## src/rtl/uart_rx_os7_pkg.sv

```systemverilog
// -----------------------------------------------------------------------------
// uart_rx_os7_pkg
// Shared UART definitions: FSM state encoding, default oversampling rate,
// sample-point indices within a bit period and the 2-of-3 majority helper.
// Intended to be shared with the matching transmitter.
// -----------------------------------------------------------------------------
package uart_rx_os7_pkg;

  typedef enum logic [1:0] {
    ST_IDLE  = 2'd0,
    ST_START = 2'd1,
    ST_DATA  = 2'd2,
    ST_STOP  = 2'd3
  } uart_state_e;

  // baud_tick pulses per bit period (divider is set to clk/baud/OS_RATE)
  localparam int OS_RATE_DEF = 7;

  // Sample-counter values at which the line is captured inside one bit
  localparam int SMP_A = 2;
  localparam int SMP_B = 3;
  localparam int SMP_C = 4;

  // Sample-counter value that closes a start/data bit, and the stop bit
  localparam int START_END = 6;
  localparam int STOP_END  = 4;

  function automatic logic maj3(input logic a, input logic b, input logic c);
    return (a & b) | (a & c) | (b & c);
  endfunction

endpackage

```

## src/rtl/uart_rx_os7_bit_sync.sv

```systemverilog
// -----------------------------------------------------------------------------
// uart_rx_os7_bit_sync
// STAGES-deep flip-flop synchronizer for a single asynchronous input.
// Reset loads RST_VAL into every stage so an idle-high line never shows a
// false edge when reset is released.
// Ports:
//   clk  in  system clock
//   rst  in  synchronous reset, active-high
//   i_d  in  asynchronous input
//   o_q  out synchronized copy of i_d, STAGES clocks late
// -----------------------------------------------------------------------------
module uart_rx_os7_bit_sync #(
  parameter int   STAGES  = 2,
  parameter logic RST_VAL = 1'b1
) (
  input  logic clk,
  input  logic rst,
  input  logic i_d,
  output logic o_q
);

  logic [STAGES-1:0] r_chain;

  // NOTE: sequential state uses <= so every stage samples the pre-edge value
  // of its neighbour; blocking = would collapse the chain into one flop.
  always_ff @(posedge clk) begin
    if (rst) begin
      r_chain <= {STAGES{RST_VAL}};
    end else begin
      r_chain[0] <= i_d;
      for (int i = 1; i < STAGES; i++) begin
        r_chain[i] <= r_chain[i-1];
      end
    end
  end

  assign o_q = r_chain[STAGES-1];

endmodule

```

## src/rtl/uart_rx_os7.sv

```systemverilog
// -----------------------------------------------------------------------------
// uart_rx_os7
// 8N1 UART receiver, LSB first, driven by an oversampling tick from the baud
// divider (OS_RATE ticks per bit). Each bit is captured at three sample points
// and resolved by 2-of-3 majority. Good bytes are presented with a one-clock
// rx_valid strobe; a stop bit sampled low gives a one-clock rx_ferr strobe.
// Ports:
//   clk        in   system clock, single domain
//   rst        in   synchronous reset, active-high
//   baud_tick  in   one-clock pulse, OS_RATE per bit period
//   rxd        in   asynchronous serial line, idle high
//   rx_data    out  last good byte, held until the next good byte
//   rx_valid   out  one-clock strobe: rx_data updated this cycle
//   rx_ferr    out  one-clock strobe: frame ended with stop sample 0
//   rx_busy    out  high while a frame is being received
// -----------------------------------------------------------------------------
module uart_rx_os7
  import uart_rx_os7_pkg::*;
#(
  parameter int DATA_BITS   = 8,
  parameter int OS_RATE     = OS_RATE_DEF,
  parameter int SYNC_STAGES = 2
) (
  input  logic                 clk,
  input  logic                 rst,
  input  logic                 baud_tick,
  input  logic                 rxd,
  output logic [DATA_BITS-1:0] rx_data,
  output logic                 rx_valid,
  output logic                 rx_ferr,
  output logic                 rx_busy
);

  localparam int SC_W  = (OS_RATE   > 1) ? $clog2(OS_RATE)   : 1;
  localparam int BIT_W = (DATA_BITS > 1) ? $clog2(DATA_BITS) : 1;

  localparam logic [SC_W-1:0]  SC_A      = SC_W'(SMP_A);
  localparam logic [SC_W-1:0]  SC_B      = SC_W'(SMP_B);
  localparam logic [SC_W-1:0]  SC_C      = SC_W'(SMP_C);
  localparam logic [SC_W-1:0]  SC_BITEND = SC_W'(START_END);
  localparam logic [SC_W-1:0]  SC_STOPEND = SC_W'(STOP_END);
  localparam logic [BIT_W-1:0] BIT_LAST  = BIT_W'(DATA_BITS - 1);

  // ---------------------------------------------------------------------------
  // Input synchronizer
  // ---------------------------------------------------------------------------
  logic w_rxs;

  uart_rx_os7_bit_sync #(
    .STAGES  (SYNC_STAGES),
    .RST_VAL (1'b1)
  ) u_rxd_sync (
    .clk (clk),
    .rst (rst),
    .i_d (rxd),
    .o_q (w_rxs)
  );

  // ---------------------------------------------------------------------------
  // State
  // ---------------------------------------------------------------------------
  uart_state_e          r_state,  w_state_nxt;
  logic [SC_W-1:0]      r_sc,     w_sc_nxt;
  logic [BIT_W-1:0]     r_bit,    w_bit_nxt;
  logic [DATA_BITS-1:0] r_shreg,  w_shreg_nxt;
  logic [2:0]           r_smp,    w_smp_nxt;    // captures at SC_A/SC_B/SC_C
  logic                 r_armed,  w_armed_nxt;
  logic [DATA_BITS-1:0] r_data,   w_data_nxt;
  logic                 r_valid,  w_valid_nxt;
  logic                 r_ferr,   w_ferr_nxt;

  logic w_vote;       // majority of the three stored captures
  logic w_vote_stop;  // stop bit closes on its third sample, so use it live

  assign w_vote      = maj3(r_smp[0], r_smp[1], r_smp[2]);
  assign w_vote_stop = maj3(r_smp[0], r_smp[1], w_rxs);

  // ---------------------------------------------------------------------------
  // Next-state / output logic
  // ---------------------------------------------------------------------------
  // NOTE: every variable gets a default before any branch; a path that left
  // one unassigned would infer a latch.
  always_comb begin
    w_state_nxt = r_state;
    w_sc_nxt    = r_sc;
    w_bit_nxt   = r_bit;
    w_shreg_nxt = r_shreg;
    w_smp_nxt   = r_smp;
    w_armed_nxt = r_armed;
    w_data_nxt  = r_data;
    w_valid_nxt = 1'b0;     // strobes fall on the next clock, tick or not
    w_ferr_nxt  = 1'b0;

    if (baud_tick) begin
      // A high line re-arms start detection; a held-low break never does.
      if (w_rxs) begin
        w_armed_nxt = 1'b1;
      end

      if (r_state != ST_IDLE) begin
        if (r_sc == SC_A) w_smp_nxt[0] = w_rxs;
        if (r_sc == SC_B) w_smp_nxt[1] = w_rxs;
        if (r_sc == SC_C) w_smp_nxt[2] = w_rxs;
        w_sc_nxt = r_sc + SC_W'(1);
      end

      unique case (r_state)
        ST_IDLE: begin
          if (r_armed && !w_rxs) begin
            w_state_nxt = ST_START;
            w_sc_nxt    = SC_W'(1);   // detect tick is sample 0
          end
        end

        ST_START: begin
          if (r_sc == SC_BITEND) begin
            w_sc_nxt  = '0;
            w_bit_nxt = '0;
            // A start bit that votes high was a glitch: drop it silently.
            w_state_nxt = w_vote ? ST_IDLE : ST_DATA;
          end
        end

        ST_DATA: begin
          if (r_sc == SC_BITEND) begin
            w_sc_nxt    = '0;
            w_shreg_nxt = {w_vote, r_shreg[DATA_BITS-1:1]};
            if (r_bit == BIT_LAST) begin
              w_state_nxt = ST_STOP;
            end else begin
              w_bit_nxt = r_bit + BIT_W'(1);
            end
          end
        end

        ST_STOP: begin
          // Leave two ticks early so a back-to-back start edge is not missed.
          if (r_sc == SC_STOPEND) begin
            if (w_vote_stop) begin
              w_data_nxt  = r_shreg;
              w_valid_nxt = 1'b1;
            end else begin
              w_ferr_nxt  = 1'b1;
            end
            w_state_nxt = ST_IDLE;
            w_sc_nxt    = '0;
            w_armed_nxt = 1'b0;
          end
        end

        default: begin
          w_state_nxt = ST_IDLE;
          w_sc_nxt    = '0;
        end
      endcase
    end
  end

  // ---------------------------------------------------------------------------
  // Registers
  // ---------------------------------------------------------------------------
  always_ff @(posedge clk) begin
    if (rst) begin
      r_state <= ST_IDLE;
      r_sc    <= '0;
      r_bit   <= '0;
      r_shreg <= '0;
      r_smp   <= '0;
      r_armed <= 1'b0;
      r_data  <= '0;
      r_valid <= 1'b0;
      r_ferr  <= 1'b0;
    end else begin
      r_state <= w_state_nxt;
      r_sc    <= w_sc_nxt;
      r_bit   <= w_bit_nxt;
      r_shreg <= w_shreg_nxt;
      r_smp   <= w_smp_nxt;
      r_armed <= w_armed_nxt;
      r_data  <= w_data_nxt;
      r_valid <= w_valid_nxt;
      r_ferr  <= w_ferr_nxt;
    end
  end

  assign rx_data  = r_data;
  assign rx_valid = r_valid;
  assign rx_ferr  = r_ferr;
  assign rx_busy  = (r_state != ST_IDLE);

endmodule

```

## config.mk

```make
export PLATFORM = asap7
export DESIGN_NAME = uart_rx_os7
export DESIGN_NICKNAME = d
export VERILOG_FILES = /design/src/rtl/uart_rx_os7_pkg.sv /design/src/rtl/uart_rx_os7_bit_sync.sv /design/src/rtl/uart_rx_os7.sv
export SDC_FILE = /design/constraint.sdc
export NUM_CORES = 1
export LEC_CHECK = 0
export BUFFER_PORTS_ARGS = -buffer_cell BUFx3_ASAP7_75t_R
export CAP_MARGIN = 10
export CORE_ASPECT_RATIO = 1.4
export CORE_MARGIN = 0.5
export CORE_UTILIZATION = 35
export CORNER = TC
export CTS_CLUSTER_SIZE = 14
export DETAILED_ROUTE_END_ITERATION = 10
export GPL_TIMING_DRIVEN = 0
export SLEW_MARGIN = 20
export SYNTH_ARGS = -nofsm -noshare
export SYNTH_HDL_FRONTEND = slang
export SYNTH_SLANG_ARGS = --single-unit
```

## constraint.sdc

```tcl
# times in ps, capacitances in fF
create_clock -name clk -period 340 [get_ports clk]
set_input_delay 17 -clock clk [delete_from_list [all_inputs] [get_ports clk]]
set_output_delay 17 -clock clk [all_outputs]
set_load 3 [all_outputs]
```

=== Word level (Yosys, flattened, before mapping) ===
Cells that the tools add are included.

* Bits in latches: 0
* RAM bits: 0
* Bits in read-only memories: 0
* Output and inout port bits: 11
* Logic and storage cells: 75
* Memories kept: 0
* Input port bits: 4
* Bits in registers: 32

* Shifts and indexed selects: 0
* Reductions and logical operators: 14
* Add/sub/neg operators: 2
* Order comparisons: 0
* Mux-type cells: 21
* Multipliers: 0
* Div/mod/pow operators: 0
* Equality and inequality tests: 14
* Bitwise operators: 12

{| class="wikitable"
|+ Operators with widths
! cell !! count
|-
| 3-bit two-way mux || 7
|-
| 2-bit two-way mux || 6
|-
| 2-bit inequality test, second input constant || 6
|-
| 3-bit AND reduction || 4
|-
| 3-bit equality test, second input constant || 3
|-
| 3-bit case mux with 3 select lines || 1
|-
| 2-bit case mux with 4 select lines || 1
|-
| 3-bit by 1-bit adder with 3-bit output, second input constant || 2
|-
| 3-bit by 2-bit equality test with 1-bit output, second input constant || 2
|-
| 3-bit case mux with 2 select lines || 1
|-
| 6-bit AND reduction || 1
|-
| 1-bit AND || 5
|-
| 1-bit two-way mux || 5
|-
| 5-bit AND reduction || 1
|-
| 2-bit equality test, second input constant || 2
|-
| 1-bit OR || 4
|-
| 4-bit AND reduction || 1
|-
| 2-bit nonzero test || 2
|-
| 4-bit OR reduction || 1
|-
| 1-bit NOT || 3
|-
| 2-bit by 1-bit equality test with 1-bit output, second input constant || 1
|-
| 2-bit zero test || 1
|-
| 2-bit OR reduction || 1
|-
| 1-bit logical AND || 1
|-
| 1-bit zero test || 1
|}

=== Depth between registers and ports, before layout ===
* Depth after elaboration: 6
* Gate-level depth with buffers: 8
* Mapped depth without buffers: 5

=== By module ===
Synthesis repeated with hierarchy kept, for this count alone.

* Cells, all modules: 173
* Area, all modules: 22.555 um^2

{| class="wikitable"
|+ By module, submodules not included
! module !! seq. area each (um^2) !! times used !! area each (um^2) !! cells each
|-
| uart_rx_os7 || 8.748 || 1 || 21.549 || 167
|-
| uart_rx_os7_bit_sync || 0.583 || 1 || 1.006 || 6
|}

=== Least setup slack after synthesis ===
OpenSTA, ideal clock, no wires.

* Kind: register to register
* Start: reg r_state[0]
* End: reg r_data[6] (netlist: rx_data[6])
* Stages on the path, launching flop included: 8
* Arrival: 243.5 ps
* Period minus slack after synthesis: 250.3 ps
* Setup time: 6.8 ps
* Setup slack: 89.7 ps
* Required time: 333.2 ps
* Buffers on the path: 2
* Cells stage by stage: DFFHQNx1 BUFx6f OR2x2 OR4x2 NOR2x2 BUFx6f NAND2x1 OA211x2

* Word-level cells in the longest chain between the ends: 2

{| class="wikitable"
|+ RTL lines
! item !! RTL line !! text
|-
| start: declaration || uart_rx_os7.sv:62 || <nowiki>uart_state_e r_state, w_state_nxt;</nowiki>
|-
| start signal: assignment || uart_rx_os7.sv:174 || <nowiki>r_state <= w_state_nxt;</nowiki>
|-
| 2-bit equality test || uart_rx_os7.sv:107 || <nowiki>unique case (r_state)</nowiki>
|-
| 4-bit AND reduction (no line) || n/a ||
|-
| end signal: assignment || uart_rx_os7.sv:180 || <nowiki>r_data <= w_data_nxt;</nowiki>
|-
| end: declaration || uart_rx_os7.sv:68 || <nowiki>logic [DATA_BITS-1:0] r_data, w_data_nxt;</nowiki>
|}

No other way between the ends.
A chain may end at the register's enable or synchronous reset.

=== Worst setup path after layout ===
Ends and elaborated chain as after synthesis.

==> results.sh <==
export IMPL_cpMaxStageDelayCell="OR4x2"
export IMPL_final_nets=206
export IMPL_wl_per_cell_um=1.32
export IMPL_outcome="finished, final reports clean"
export IMPL_cts_tree="done"
export IMPL_ys_ff_latch=32
export IMPL_fmax_mhz=3720
export IMPL_p_leak_nw=26.7
export IMPL_worstHoldPathType="in2reg"
export IMPL_cp_start_kind="register"
export IMPL_grt_pass1_wl_um=601
export IMPL_grt_use_m3=0.130
export IMPL_grt_max_degree=11
export IMPL_num_vias=1466
export IMPL_antenna_cells=0
export IMPL_syn_avg_cell_area_um2=0.126
export IMPL_synthesis_area_um2=22.3
export IMPL_drtAntennaViolNets=0
export IMPL_syn_instance_count=177
export IMPL_clk_pin_slew_ps=31
export IMPL_timing_hold_ws_ps=15.2
export IMPL_place_area_um2=25.5
export IMPL_path_common_cell="BUFx6f"
export IMPL_drive_above_1_share=0.365
export IMPL_fin_worst_skew_ps=4.91
export IMPL_slowest_delay_ps=58
export IMPL_ctsRootBufferMaster="BUFx2"
export IMPL_irDropWorstVdd_mv=1.51
export IMPL_portBuffers=13
export IMPL_fp_row_count=34
export IMPL_synth_cell_types=28
export IMPL_rsz0062_at_grt="no"
export IMPL_start_util=0.363
export IMPL_cts_max_level=2
export IMPL_cts_setup_buffers=0
export IMPL_crit_type="reg2reg"
export IMPL_track_usage=0.0601
export IMPL_path_max_fanout=10
export IMPL_drv_slew=0
export IMPL_grtUsagem4=0.0179
export IMPL_syn_nets=181
export IMPL_fp_dieArea_um2=81.0
export IMPL_crit_chain="BUFx6f -> OR2x2 -> OR4x2 -> NOR2x2 -> BUFx6f -> NAND2x1 -> OA211x2"
export IMPL_cpLargestDelayFamily="simple AND/OR/NAND/NOR gates"
export IMPL_worstMarginPinSlew_ps=48.2
export IMPL_synth_top_area_frac=0.418
export IMPL_max_cap_violations=0
export IMPL_final_setup_viol_count=0
export IMPL_fp_coreArea_um2=61.5
export IMPL_fp_dieH_um=10.5
export IMPL_finalSetupTns_ps=0
export IMPL_io_pins=15
export IMPL_grt_pass1_vias=1417
export IMPL_gp_congestion=0.490
export IMPL_grt_most_used_layer="M3"
export IMPL_vias_per_cell=5.41
export IMPL_fin_crit_sh=0.791
export IMPL_yosysWarnings=1
export IMPL_finish_utilization=0.432
export IMPL_dp_hpwl_um=266
export IMPL_p_total_w=0.000193
export IMPL_max_slew_margin=0.849
export IMPL_grtUsagem2=0.119
export IMPL_area_delta_synth_final_pct=18.8
export IMPL_synth_area_leaders="DFFHQNx1 (42%), OA211x2 (8.9%), NAND2x1 (8.2%)"
export IMPL_clock_sinks=32
export IMPL_timing_hold_violations_final=0
export IMPL_fp_dieW_um=7.75
export IMPL_path_buf_inv=2
export IMPL_finalWirelength_um=358
export IMPL_postCtsResizedCells=0
export IMPL_crit_arrival_ps=319
export IMPL_cp_end_kind="register"
export IMPL_route_detailed_drc=0
export IMPL_clock_path_buffers=2
export IMPL_postLayoutCellArea_um2=26.5
export IMPL_period_needed_ps=269
export IMPL_seq_area_frac_synth=0.418
export IMPL_grt_ovfl_total=0
export IMPL_cp_required_ps=391
export IMPL_powerDensity_nw_per_um2=7260
export IMPL_clock_latency_ps=51
export IMPL_drt_pass1_iterations=3
export IMPL_drtIter0Drc=41
export IMPL_cts_made_buffers=5
export IMPL_yosys_area_top_type="DFFHQNx1"
what timing repair did:
| action | CTS | global route |
|---|---|---|
| setup endpoints to repair | 0 | 0 |
| hold buffers | 4 | 1 |
| endpoints found under the hold margin | 4 | 2 |
registers in the layout (all words and copies together), names as in the netlist:
signal              cells
r_bit                   3
rx_ferr                 1
r_smp                   3
r_sc                    3
u_rxd_sync.r_chain      2
rx_data                 8
r_armed                 1
r_shreg                 8
r_state                 2
rx_valid                1
routing by layer:
| layer | part of all wire | wire length [um] |
|---|---|---|
| M2 | 0.38 | 137 |
| M4 | 0.059 | 21 |
| M3 | 0.53 | 190 |
| M7 | 0 | 0 |
| M5 | 0.025 | 9 |
| M6 | 0 | 0 |
power breakdown:
group          total (W)  switching [W]  internal, W
Sequential      0.000112    0.000000469     0.000111
Combinational  0.0000109     0.00000613   0.00000475
Clock          0.0000698      0.0000385    0.0000313
Total           0.000193      0.0000451     0.000147
tightest hold or removal path, delay by kind of cell:
kind	cells	cell delay, ps
buffers and inverters	1	25
AO/OA/AOI/OAI	2	40
cells by family (layout without fill, tap and decap cells):
| logic type | count (synthesis) | count (layout) | share of synthesized area |
|---|---|---|---|
| flip-flops | 32 | 32 | 0.418 |
| adder cells (fa/ha/maj) | 2 | 2 | 0.0117 |
| buffers and inverters | 44 | 70 | 0.118 |
| AO/OA/AOI/OAI | 37 | 37 | 0.195 |
| AND/OR/NAND/NOR | 60 | 60 | 0.243 |
| XOR/XNOR | 2 | 2 | 0.0144 |
final timing paths:
path / start / endpoint / slack [ps] / cells after the start
setup reg to reg: r_state[0]$_SDFFE_PP0P_ / rx_data[6]$_SDFFE_PP0P_ / 71 / 7
hold / removal: baud_tick / r_bit[1]$_SDFFE_PP0P_ / 15 / 3
hold reg to reg: u_rxd_sync.r_chain[0]$_SDFF_PP1_ / u_rxd_sync.r_chain[1]$_SDFF_PP1_ / 41 / 1
setup / recovery: r_state[0]$_SDFFE_PP0P_ / rx_data[6]$_SDFFE_PP0P_ / 71 / 7
per-stage QoR:
step | worst slack, ps | std cells
6_report | 71.2 | 271
5_1_grt | 63.3 | 271
4_1_cts | 69.5 | 270
3_5_place_dp | 74.6 | 258
3_3_place_gp | 75.5 | 258
2_1_floorplan | 89.7 | 177
Yosys cell counts (all sizes together):
| master | instances |
|---|---|
| INV | 33 |
| DFFHQN | 32 |
| NAND2 | 21 |
| OA211 | 17 |
| BUF | 11 |
| OR3 | 11 |
| AND3 | 8 |
| NOR2 | 6 |
| AO21 | 5 |
| OA21 | 5 |
| AND2 | 4 |
| AND4 | 4 |
| OAI21 | 4 |
| OR2 | 3 |
| OR4 | 3 |
| AOI211 | 2 |
| MAJ | 2 |
| XNOR2 | 2 |
| AO32 | 1 |
| AOI21 | 1 |
| AOI22 | 1 |
| OA221 | 1 |
area by class of cell:
type	count	area (um2)
buffer	11	1.17
timing repair buffer	18	1.50
tap	68	1.98
clock buffer	7	0.642
clock inverter	1	0.0729
multi-input combinational	101	10.4
sequential	32	9.33
fill	356	34.9
inverter	33	1.47
cell usage in the layout, fill, tap and decap left out, types with 3 or more instances in the layout:
master and count:
AND2x2 4, AND3x1 8, AND4x1 4, AO21x1 5, BUFx2 15, BUFx3 14, BUFx4f 3, BUFx6f 3
DFFHQNx1 32, INVx1 32, NAND2x1 21, NOR2x1 5, OA211x2 17, OA21x2 5, OAI21x1 4, OR2x2 3
OR3x1 11
Note: power is estimated with default switching activity, not from simulation.
